[src/rtl/cpu_pkg.sv]
// Shared datapath definitions for the decode stage, the register file and the ALU.
// Provides the default data width and register count, the register index
// constants and the address/data typedefs.
package cpu_pkg;

   localparam int DATA_W  = 10;
   localparam int REG_CNT = 4;
   localparam int REG_AW  = $clog2(REG_CNT);

   typedef logic [REG_AW-1:0] reg_addr_t;
   typedef logic [DATA_W-1:0] reg_data_t;

   localparam reg_addr_t R0 = reg_addr_t'(0);
   localparam reg_addr_t R1 = reg_addr_t'(1);
   localparam reg_addr_t R2 = reg_addr_t'(2);
   localparam reg_addr_t R3 = reg_addr_t'(3);

endpackage

[src/rtl/reg_file_nbit_if.sv]
// Register-file access bundle: one write port and two read ports.
//   master : decode/writeback side, drives the write port and read addresses
//   slave  : register file, returns the two read data words
// Signals:
//   wen      write enable
//   waddr    write register index (AW bits)
//   wdata    write data (WIDTH bits)
//   raddr_a  read port A index
//   raddr_b  read port B index
//   rdata_a  read port A data
//   rdata_b  read port B data
interface reg_file_nbit_if
   import cpu_pkg::*;
#(
   parameter int WIDTH = DATA_W,
   parameter int DEPTH = REG_CNT
);
   localparam int AW = $clog2(DEPTH);

   logic             wen;
   logic [AW-1:0]    waddr;
   logic [WIDTH-1:0] wdata;
   logic [AW-1:0]    raddr_a;
   logic [AW-1:0]    raddr_b;
   logic [WIDTH-1:0] rdata_a;
   logic [WIDTH-1:0] rdata_b;

   modport master (
      output wen, waddr, wdata, raddr_a, raddr_b,
      input  rdata_a, rdata_b
   );

   modport slave (
      input  wen, waddr, wdata, raddr_a, raddr_b,
      output rdata_a, rdata_b
   );

endinterface

[src/rtl/reg_nbit.sv]
// WIDTH-bit storage register with load enable.
// Ports:
//   clk    clock, rising edge
//   rst    asynchronous active-high reset, clears to 0
//   wen_i  load enable
//   d_i    load data
//   q_o    stored value
module reg_nbit
   import cpu_pkg::*;
#(
   parameter int WIDTH = DATA_W
) (
   input  logic             clk,
   input  logic             rst,
   input  logic             wen_i,
   input  logic [WIDTH-1:0] d_i,
   output logic [WIDTH-1:0] q_o
);

   logic [WIDTH-1:0] data_q;
   logic [WIDTH-1:0] data_d;

   always_comb begin
      data_d = wen_i ? d_i : data_q;
   end

   always_ff @(posedge clk or posedge rst) begin
      if (rst) begin
         data_q <= '0;
      end else begin
         data_q <= data_d;
      end
   end

   assign q_o = data_q;

endmodule

[src/rtl/reg_file_nbit.sv]
// DEPTH x WIDTH register file with one synchronous write port and two
// combinational read ports, feeding both ALU operands in the same cycle.
// Ports:
//   clk  clock, rising edge
//   rst  asynchronous active-high reset, clears all registers
//   bus  reg_file_nbit_if.slave (write port, read addresses, read data)
// Parameters:
//   WIDTH     register width
//   DEPTH     register count (>= 2); indices >= DEPTH are ignored on write, read 0
//   ZERO_REG  1 = index 0 is hardwired to zero
// Build option:
//   REG_FILE_BYPASS_EN  when defined, a legal write is forwarded combinationally
//                       to any read port addressing the same index
module reg_file_nbit
   import cpu_pkg::*;
#(
   parameter int WIDTH    = DATA_W,
   parameter int DEPTH    = REG_CNT,
   parameter bit ZERO_REG = 1'b0
) (
   input  logic          clk,
   input  logic          rst,
   reg_file_nbit_if.slave bus
);

   localparam int AW = $clog2(DEPTH);

   logic [DEPTH-1:0] wen_dec;
   logic [WIDTH-1:0] regs_q [DEPTH];

   // One-hot write decode; out-of-range indices match nothing, and the
   // hardwired zero register never loads.
   always_comb begin
      wen_dec = '0;
      for (int i = 0; i < DEPTH; i++) begin
         wen_dec[i] = bus.wen && (32'(bus.waddr) == i) && !(ZERO_REG && (i == 0));
      end
   end

   for (genvar g = 0; g < DEPTH; g++) begin : g_reg
      reg_nbit #(.WIDTH(WIDTH)) u_reg (
         .clk   (clk),
         .rst   (rst),
         .wen_i (wen_dec[g]),
         .d_i   (bus.wdata),
         .q_o   (regs_q[g])
      );
   end

`ifdef REG_FILE_BYPASS_EN
   logic fwd_ok;

   // Forward only writes that will actually land, and never during reset.
   always_comb begin
      fwd_ok = !rst && bus.wen && (32'(bus.waddr) < DEPTH)
               && !(ZERO_REG && (bus.waddr == '0));
   end
`endif

   // Read muxes: default 0 covers out-of-range indices and the zero register.
   always_comb begin
      bus.rdata_a = '0;
      bus.rdata_b = '0;
      for (int i = 0; i < DEPTH; i++) begin
         if ((32'(bus.raddr_a) == i) && !(ZERO_REG && (i == 0))) begin
            bus.rdata_a = regs_q[i];
         end
         if ((32'(bus.raddr_b) == i) && !(ZERO_REG && (i == 0))) begin
            bus.rdata_b = regs_q[i];
         end
      end
`ifdef REG_FILE_BYPASS_EN
      if (fwd_ok && (bus.raddr_a == bus.waddr)) begin
         bus.rdata_a = bus.wdata;
      end
      if (fwd_ok && (bus.raddr_b == bus.waddr)) begin
         bus.rdata_b = bus.wdata;
      end
`endif
   end

   wire [AW-1:0] unused_aw_chk = bus.waddr;

endmodule

[src/flat_wrapper.sv]
// flat-port wrapper written by rule: the top's interface ports become plain ports
module reg_file_nbit_flat import cpu_pkg::*;
#(
   parameter int WIDTH    = DATA_W,
   parameter int DEPTH    = REG_CNT,
   parameter bit ZERO_REG = 1'b0
)
  (clk, rst, bus_wen, bus_waddr, bus_wdata, bus_raddr_a, bus_raddr_b, bus_rdata_a, bus_rdata_b);
  reg_file_nbit_if #(.WIDTH(WIDTH), .DEPTH(DEPTH)) bus_i ();
  input  logic clk;
  input  logic rst;
  input wire logic [$bits(bus_i.wen)-1:0] bus_wen;
  input wire logic [$bits(bus_i.waddr)-1:0] bus_waddr;
  input wire logic [$bits(bus_i.wdata)-1:0] bus_wdata;
  input wire logic [$bits(bus_i.raddr_a)-1:0] bus_raddr_a;
  input wire logic [$bits(bus_i.raddr_b)-1:0] bus_raddr_b;
  output wire logic [$bits(bus_i.rdata_a)-1:0] bus_rdata_a;
  output wire logic [$bits(bus_i.rdata_b)-1:0] bus_rdata_b;
  assign bus_i.wen = bus_wen;
  assign bus_i.waddr = bus_waddr;
  assign bus_i.wdata = bus_wdata;
  assign bus_i.raddr_a = bus_raddr_a;
  assign bus_i.raddr_b = bus_raddr_b;
  assign bus_rdata_a = bus_i.rdata_a;
  assign bus_rdata_b = bus_i.rdata_b;
  reg_file_nbit #(.WIDTH(WIDTH), .DEPTH(DEPTH), .ZERO_REG(ZERO_REG)) u_core (.clk(clk), .rst(rst), .bus(bus_i));
endmodule
[config.mk]
export PLATFORM = ihp-sg13g2
export DESIGN_NAME = reg_file_nbit_flat
export DESIGN_NICKNAME = d
export VERILOG_FILES = /design/src/rtl/cpu_pkg.sv /design/src/rtl/reg_file_nbit_if.sv /design/src/rtl/reg_nbit.sv /design/src/rtl/reg_file_nbit.sv /design/src/flat_wrapper.sv
export SDC_FILE = /design/constraint.sdc
export NUM_CORES = 1
export LEC_CHECK = 0
export BUFFER_PORTS_ARGS = -buffer_cell sg13g2_buf_2
export CORE_MARGIN = 18
export CORE_UTILIZATION = 51
export CTS_CLUSTER_SIZE = 4
export DETAILED_ROUTE_END_ITERATION = 12
export GPL_ROUTABILITY_DRIVEN = 1
export PLACE_DENSITY = 0.76
export SETUP_SLACK_MARGIN = 0.4
export SKIP_CTS_REPAIR_TIMING = 1
export SLEW_MARGIN = 20
export SYNTH_ARGS = -nofsm -noshare
export SYNTH_HDL_FRONTEND = slang
export SYNTH_SLANG_ARGS = --single-unit
[constraint.sdc]
create_clock -name clk -period 1.1 [get_ports clk]
set_input_delay 0.11 -clock clk [delete_from_list [all_inputs] [get_ports clk]]
set_output_delay 0.11 -clock clk [all_outputs]
set_load 0.02 [all_outputs]
==> results.txt, run 1 <==
VDD sags by at most 6120 uV. The critical path in this run is classified as reg -> out. The global-route usage over all layers was 0.0593; the data required time at the worst endpoint was 0.99 ns.

The total count of hold-check failures in the final report was 0. The tree is rooted in a buf_4. The fraction of final layout cells sized beyond drive strength 1 came out at 0.483. Number of distinct standard cells referenced by the synthesized netlist: 9. Setup violations remaining at the end of the flow were counted as 0. End of the worst register-to-register path: u_core.g_reg[3].u_reg.q_o[1]. The total count of max-transition violations in the final report is 0. CTS saw 40 sinks. Across all layers, the routed design uses 1,162 vias. The die outline area came out at 0.0147 mm2.

The worst setup path endpoint is bus_rdata_a[7]. The logs give 1 for the total number of yosys warnings and 4810 um for the detailed placement HPWL. The max-fanout violation count was 0. The most used routing layer is Metal2.

The summed negative setup slack over all endpoints is 0 ns, and the worst reg-to-reg setup slack is 0.61 ns. 0 antenna diodes ended up in the layout. From synthesis to final layout, the design area changed by 18.3%. The setup clock skew after layout is 0 ns, and the mean instance size in the synthesized netlist is 32.1 um2. Dividing total power by cell area gives a power density of 877 mW/mm2. The synthesized-area fraction occupied by xor and xnor cells was 0; the H-tree level count was 3. The initial antenna violation count is 0. The slew of the pin with the lowest slew margin was 0.218 ns. Of all nets on the critical path, the largest fanout is 3.

The type of the tightest min-delay check is in -> reg. Clock-pin slew was measured on the worst setup and hold paths at 0.04 ns. The tools report the synthesized area as 0.00369 mm2. For the initial core utilization, the log shows 0.525. In the layout the commonest cells are mux2_1 (40), buf_2 (37), dfrbpq_2 (28). The count of mapped cells out of synthesis came out at 115. The tools report the category of the worst setup path capture point as a primary output. Port buffering added 38 buffers.

The total global routing overflow was 0; the wire length of the first global-routing pass was 9060 um. Synthesis inferred 40 register bits. Setup repair after global routing could not meet its margin everywhere. The most common cell after layout, fill and taps aside was mux2_1. The flow ran to the end, and the final reports show no timing, DRC or antenna violations. The fraction of the yosys area taken by sequential cells was 0.531; the number of primary I/O pins was 39. Counting along the longest clock path gives a buffer depth of 2.

Counting cells, the worst reg-to-reg path comes to 2. For the core area, the log shows 0.00703 mm2. The logs give 201 for the number of nets at the end of the flow and 0.913 for the relative slew slack. The placer congestion estimate is 0.495, and the global-route Metal2 utilization is 0.154.

The synthesized-area fraction occupied by and/or/nand/nor cells is 0.0138. The die is 121 um wide. After detailed routing, the total wire length is 6190 um. The final clock period utilization by the worst path is 0.763, and the post-layout minimum cycle time is 0.839 ns. The Metal4 usage in global routing was 0; the post-synthesis compound-gate area fraction was 0. TritonCTS built the clock tree. The average vias per placed instance was 6.46. The number of nets with antenna violations after detailed routing came out at 0.

STA classifies the critical path startpoint as a flip-flop. Across all hold checks on the routed design, the worst slack comes to 0.0969 ns. The tools report the arrival time reported for the critical path endpoint as 0.73 ns. The via count of the first global-routing pass was 1,263; the synthesized net count was 134. Measured along the y axis, the die boundary spans 121 um. The tool flagged a number of max-cap violations equal to 0. For the worst-skew pair, the clock arrives at the later sink with an insertion delay of 0.22 ns.

For the maximum operating frequency, the log shows 1190 MHz. For the leakage power summed over all cells, the log shows 203 nW. In this run, the number of DRC markers left after iteration 0 of detailed routing was 57. The logs give 0 for the number of remaining DRC errors and 9 for the maximum number of pins on one net before global-route repair. The tools report the worst reg2reg path startpoint as u_core.g_reg[3].u_reg.q_o[1]. The tapcell count is 0. The main combinational cell family by area after synthesis was multiplexers. The floorplan has 22 rows. The wire length per cell after detailed routing came out at 34.4 um.

The mux cell area share after synthesis is 0.403. The flip-flop count of the largest register, all copies and words added is 40, and the number of optimization iterations in the first detailed-route pass is 4. Fraction of Metal3 tracks used by global routing: 0.0907. Clock tree synthesis inserted a total of 9 buffers. The tools report the first element of the critical path as u_core.g_reg[1].u_reg.q_o[7].
cell families after synthesis:
family	after synthesis
buffers and inverters	11
multiplexers	60
flip-flops	40
AND/OR/NAND/NOR	4
per-stage QoR:
| stage | power [mW] | area (um2) | worst slack [ns] | cells | util |
|---|---|---|---|---|---|
| 6_report | 3.83 | 4360 | 0.261 | 180 | 0.621 |
| 4_1_cts | 3.72 | 4180 | 0.230 | 172 | 0.595 |
| 3_5_place_dp | 3.13 | 4050 | 0.229 | 163 | 0.576 |
| 5_1_grt | 3.97 | 4360 | 0.219 | 180 | 0.621 |
| 2_1_floorplan | 2.87 | 3690 | 0.455 | 115 | - |
| 3_3_place_gp | 3.11 | 4050 | 0.257 | 163 | 0.576 |
layer usage:
layer   vias to the layer above  share of wire  wire length [um]
Metal1                      634              -                 -
Metal2                      526           0.58              3600
Metal3                        2           0.42              2590
Metal4                        0        0.00048                 3
Metal5                        -              0                 0
cell type report:
class	instances	area, um2
fillers	323	2660
flip-flops and latches	40	2010
multi-input cells	64	1540
repair buffers	64	662
clock buffers	9	131
inverters	3	21.8
worst min-delay path by stage:
stage,from,endpoint,depth (start not counted)
2_1_floorplan,bus_wdata[0],u_core.g_reg[0].u_reg.q_o[0],1
3_3_place_gp,u_core.g_reg[0].u_reg.q_o[9],u_core.g_reg[0].u_reg.q_o[9],1
3_5_place_dp,u_core.g_reg[0].u_reg.q_o[1],u_core.g_reg[0].u_reg.q_o[1],1
4_1_cts,bus_wdata[9],u_core.g_reg[0].u_reg.q_o[9],2
5_1_grt,bus_wdata[0],u_core.g_reg[2].u_reg.q_o[0],2
6_report,bus_wdata[9],u_core.g_reg[0].u_reg.q_o[9],2
cells in the mapped netlist:
library cell   n  share of area
nor3_2         2         0.0089
nand3_1        2         0.0049
mux2_1        40           0.20
dfrbpq_1      40           0.53
buf_4          2         0.0079
inv_2          2         0.0039
inv_1          1         0.0015
buf_8          6          0.038
mux4_1        20           0.21
worst max-delay path, stage by stage (launching register included):
cell and delay (ns):
dfrbpq_2 0.19, mux4_1 0.22, buf_8 0.10
report_power, final:
group	switching (mW)	total, mW	internal, mW
Sequential	0.127	2.46	2.33
Clock	0.299	0.598	0.299
Combinational	0.307	0.773	0.465
Total	0.733	3.83	3.10
No activity file was read; power rests on OpenSTA's default activity.
==> run 2, diff against run 1 <==
clock period = 0.8 ns   (was 1.1 ns; I/O delays follow)
==> results.txt, run 2 (synthesized netlist as in run 1, its figures left out) <==
The run finished, with violations left. The checks that failed: negative setup slack. For the final database, setup skew stands at 0 ns.

During placement, the flow inserted port buffers numbering 38. The run gives 0 as the total count of max-transition violations in the final report. The average vias per placed instance is 7.07. The run gives 85 as the number of design-rule violations left by the first detailed-router iteration.

The tools report the number of optimization iterations in the first detailed-route pass as 5. The fraction of final layout cells sized beyond drive strength 1 is 0.553. For the total length of routed wires, the log shows 6920 um. The critical path in this run is classified as reg -> out. The first global-routing pass estimated 10,100 um of wire.

The net count of the finished layout is 200. The total count of hold-check failures in the final report was 0. The final design area excluding fillers is 0.00452 mm2.

The logs give 199 nW for the leakage power summed over all cells and 40 for the sink count of the clock tree. The max-fanout violation count came out at 0. Clock root buffer: buf_4. The clock reaches the later pin of the worst-skew pair after 0.22 ns. TritonCTS built the clock tree. Clock-pin slew reported for the worst setup and hold paths after clock tree synthesis: 0.04 ns. The total setup violations reported at the end of the flow is 13, and the final clock period utilization by the worst path is 1.04. Slew of the pin with the lowest slew margin: 0.225 ns. The final route contains 1,266 vias. The instance area after placement was 0.00412 mm2. For this design the ratio of total power to cell area is 1180 mW/mm2. The register with the most flip-flops in the layout has 40 of them. The floorplan step set the die width to 121 um. The run gives 0.00703 mm2 as the core area. The repair_antennas step left the layout with diodes totalling 0. Leaving out fill and tap cells, the most frequent cells in the layout are mux2_1 (40), buf_2 (35), dfrbpq_2 (34). The via count of the first global-routing pass is 1,393, and the tapcell count is 0. Summed over all nets, wire length on Metal4 after detailed routing comes to 76 um. The pre-CTS setup slack is 0.0190 ns, and the area added between synthesis and finish is 22.6%. The logs give 0.0147 mm2 for the die outline area and 0.72 ns for the data required time at the worst endpoint. The worst path setup slack after routing was -0.0332 ns; the routed length on Metal2 was 3930 um. Clock tree synthesis inserted a total of 9 buffers.

For the initial core utilization, the log shows 0.525. The path class of the tightest hold or removal check is in -> reg. In the detailed route, the total length drawn on Metal3 is 2910 um.

At the end of routability-driven placement, the weighted congestion stood at 0.505. Entering global routing, the biggest net connects 9 pins. The number of nets with antenna violations after detailed routing was 0; the maximum resistive drop on vdd was 5700 uV. The tools report the max capacitance violation total as 0. The post-layout minimum cycle time came out at 0.833 ns.

The worst setup path is captured at a primary output. In this run the number of H-tree levels came out at 3. Detailed placement finished with a half-perimeter wire length of 5210 um.

The relative slew slack is 0.910, and the number of primary I/O pins is 39. Initial antenna violation count: 0. The nature of the critical path startpoint was a flip-flop. Data on the critical path arrives at its endpoint at 0.75 ns.

The y dimension of the die was 121 um. The wire length per cell after detailed routing was 38.7 um; the global-route usage over all layers was 0.0659. In this run the core area contains 22 standard-cell rows.

The library cell used most frequently in the layout, excluding fill and tap cells, is mux2_1. In the routed design, unresolved DRC markers number 0. For the number of buffers on the longest clock path, the log shows 2. The maximum operating frequency is 1200 MHz. The tools report the total global routing overflow as 0. Setup repair after global routing could not meet its margin everywhere. The maximum fanout count along the critical path is 3.
## run 2: changes by cell type in the layout (fill, tap and decap cells not counted), sizes merged
cell  before  now
buf       73   72
## run 2: critical path, stage by stage, from the launching register on
cell	delay, ns
dfrbpq_2	0.20
mux4_1	0.23
buf_8	0.10
## run 2: cell type report
cell class,instances,area (um2)
timing repair buffer,63,777
sequential,40,2020
inverter,3,54.4
clock buffer,9,131
multi-input combinational,64,1540
fill,319,2500
## run 2: power by group
group	switching, mW	internal (mW)
combinational	0.439	0.646
clock	0.444	0.412
sequential	0.196	3.22
total	1.08	4.28
## run 2: path summary, 6_finish.rpt
path | from | slack, ns | depth (start not counted) | endpoint
min in group asynchronous | rst | 0.08 | 2 | u_core.g_reg[2].u_reg.q_o[3]
max in group asynchronous | rst | 0.43 | 3 | u_core.g_reg[1].u_reg.q_o[9]
setup / recovery | u_core.g_reg[3].u_reg.q_o[2] | -0.03 | 2 | bus_rdata_b[2]
setup reg to reg | u_core.g_reg[2].u_reg.q_o[2] | 0.31 | 2 | u_core.g_reg[2].u_reg.q_o[2]
hold / removal | bus_wdata[8] | 0.07 | 2 | u_core.g_reg[0].u_reg.q_o[8]
hold reg to reg | u_core.g_reg[2].u_reg.q_o[3] | 0.33 | 1 | u_core.g_reg[2].u_reg.q_o[3]
## run 2: metal layers
metal   global-route usage  part of all wire
Metal2               0.169              0.57
Metal3               0.102              0.42
Metal4                   0             0.011
Metal5                   0                 0
## run 2: per-stage QoR
| step | TNS, ns | util | hold slack [ns] | std cells | total power, mW |
|---|---|---|---|---|---|
| floorplan | 0 | - | 0.209 | 115 | 3.98 |
| global placement | 0 | 0.587 | 0.295 | 166 | 4.29 |
| detailed placement | 0 | 0.587 | 0.296 | 166 | 4.35 |
| CTS | -0.493 | 0.605 | 0.0573 | 175 | 5.18 |
| global route | -1.14 | 0.644 | 0.0431 | 179 | 5.55 |
| finish | -0.185 | 0.644 | 0.0660 | 179 | 5.35 |
==> run 3, diff against run 2 <==
==> constraint.sdc (replaced) <==
create_clock -name clk -period 0.8 [get_ports clk]
set_input_delay 0.16 -clock clk [delete_from_list [all_inputs] [get_ports clk]]
set_output_delay 0.16 -clock clk [all_outputs]
set_load 0.02 [all_outputs]
==> results.txt, run 3 (synthesized netlist as in run 1, its figures left out) <==
The tools report the total count of max-transition violations in the final report as 0. The library cell used most frequently in the layout, excluding fill and tap cells, is mux2_1. The run gives 2 as the number of buffers on the longest clock path. The logs give 0 for the initial antenna violation count and 0.0147 mm2 for the die outline area. The average vias per placed instance is 6.79. TritonCTS built the clock tree. STA classifies the critical path startpoint as a flip-flop. Maximum number of pins on one net before global-route repair: 9. The final layout contains routed wiring with a total length of 6600 um. The number of optimization iterations in the first detailed-route pass was 4.

For the number of nets with antenna violations after detailed routing, the log shows 0. The number of buffers inserted during clock tree synthesis is 9. Y dimension of the die: 121 um.

The fraction of final layout cells sized beyond drive strength 1 was 0.541; the final design area excluding fillers was 0.00463 mm2. The run gives 0.0621 as the global-route usage over all layers. The relative slew slack was 0.935.

The run gives -1.56 ns as the summed negative setup slack over all endpoints. The fraction of power consumed by sequential logic was 0.636; the post-layout minimum cycle time was 0.899 ns. The path class of the tightest hold or removal check is in -> reg.

The flow ran to the end, but the final reports show violations. The worst path setup slack after routing is -0.0994 ns, and the number of design-rule violations left by the first detailed-router iteration is 65. Among all stages on the critical path, the largest delay is contributed by mux4_1. The critical path goes through mux4_1 > buf_8. The final reports fail on negative setup slack. For this design the top-level I/O count stands at 39. The fraction of power spent switching nets was 0.196; the sink count of the clock tree was 40.

Compared with the post-synthesis result, the final layout area differs by 25.5%. The final clock period utilization by the worst path came out at 1.12. STA classifies the critical path endpoint as a primary output. After global routing the overflow that remains totals 0. Setup violations remaining at the end of the flow were counted as 20. The count of standard-cell rows is 22, and the wire length of the first global-routing pass is 9550 um. 0 antenna diodes ended up in the layout.

During tapcell insertion the tool placed 0 well taps. The logs give 0.00703 mm2 for the core area and 0.493 for the placer congestion estimate. For this design the ratio of total power to cell area is 1150 mW/mm2. The die is 121 um wide. Leaving out fill and tap cells, the most frequent cells in the layout are mux2_1 (40), buf_2 (39), dfrbpq_2 (26).

The worst register-to-register path has a setup slack of 0.30 ns. The run gives 6460 uV as the maximum resistive drop on vdd. The total count of hold-check failures in the final report was 0.

For the worst-skew pair, the clock arrives at the later sink with an insertion delay of 0.22 ns. CTS built an H-tree with a depth of 3. The detailed placement HPWL is 5030 um, and the internal power of the cells is 4.29 mW. The instance area after placement was 0.00419 mm2. The slew of the pin with the lowest slew margin was 0.164 ns; the leakage power summed over all cells was 200 nW.

Setup repair after global routing could not meet its margin everywhere. The tools report the max-fanout violation count as 0. The clock root buffer is buf_4. The number of remaining DRC errors was 0.

For the data required time at the worst endpoint, the log shows 0.64 ns. The logs give 1,338 for the via count of the first global-routing pass and 0 for the max capacitance violation total. The initial core utilization came out at 0.525. The clock share of power was 0.157. The run gives 0.74 ns as the arrival time reported for the critical path endpoint.

Dividing the detail-routed wire length by the instance count gives 36.1 um. The part of the power in combinational logic is 0.208. The flip-flop count of the largest register, all copies and words added is 40. Count of buffers inserted at the top-level ports: 38. The tools report the number of nets at the end of the flow as 204. Timing would allow up to 1110 MHz. Of all nets on the critical path, the largest fanout is 3. The run gives 1.05 mW as the power dissipated by switching net loads. For the final database, setup skew stands at 0 ns. On the worst path, the slowest cell contributes a delay of 0.22 ns. After clock tree synthesis, the clock-pin slew on the worst setup and hold paths is 0.04 ns. The critical path is of the reg -> out type. The run gives 1,242 as the total vias in the final route.
run 3: cell types whose count changed in the layout (fill, tap and decap cells not counted):
cell | before | now
buf_1 | 12 | 8
buf_16 | 1 | 2
dfrbpq_2 | 34 | 26
buf_8 | 12 | 15
dfrbpq_1 | 6 | 14
buf_2 | 35 | 39
run 3: path summary, 6_finish.rpt:
kind / start / to / cells past startpoint
min in group asynchronous: rst / u_core.g_reg[3].u_reg.q_o[6] / 2
worst min register to register: u_core.g_reg[2].u_reg.q_o[2] / u_core.g_reg[2].u_reg.q_o[2] / 1
worst min-delay path: bus_wdata[4] / u_core.g_reg[2].u_reg.q_o[4] / 2
worst max-delay path: u_core.g_reg[2].u_reg.q_o[8] / bus_rdata_b[8] / 2
worst max register to register: u_core.g_reg[3].u_reg.q_o[6] / u_core.g_reg[3].u_reg.q_o[6] / 2
max in group asynchronous: rst / u_core.g_reg[3].u_reg.q_o[8] / 4
run 3: cell type report:
class	count	area [um2]
Inverter	3	54.4
Clock buffer	9	131
Timing Repair Buffer	67	900
Fill cell	285	2400
Sequential cell	40	2010
Multi-Input combinational cell	64	1540
run 3: power by group through the flow:
stage,Clock [mW],Combinational (mW),Sequential (mW)
6_report,0.837,1.11,3.39
5_1_grt,0.926,1.18,3.43
4_1_cts,0.849,0.993,3.33
3_5_place_dp,0,0.991,3.36
3_3_place_gp,0,0.975,3.33
2_1_floorplan,0,0.691,3.28
run 3: stage by stage:
step / hold slack (ns) / total power [mW] / std cells / setup WS, ns / utilization
after detailed placement: 0.324 / 4.35 / 168 / -0.0962 / 0.596
after global placement: 0.318 / 4.31 / 168 / -0.0845 / 0.596
final: 0.146 / 5.34 / 183 / -0.0994 / 0.659
after global routing: 0.129 / 5.53 / 183 / -0.153 / 0.659
after CTS: 0.139 / 5.17 / 177 / -0.116 / 0.614
after floorplan: 0.289 / 3.97 / 115 / 0.147 / -
run 3: per-layer routing:
metal | global-route usage | vias to the layer above | wire, um
Metal3 | 0.102 | 11 | 2890
Metal2 | 0.151 | 593 | 3640
Metal5 | 0 | - | 0
Metal4 | 0 | 0 | 76
Metal1 | - | 638 | -
run 3: worst max-delay path, delay by kind of cell (launching register included):
kind                   cells  cell delay [ns]
muxes                      1             0.22
DFF                        1             0.20
buffers and inverters      1             0.10
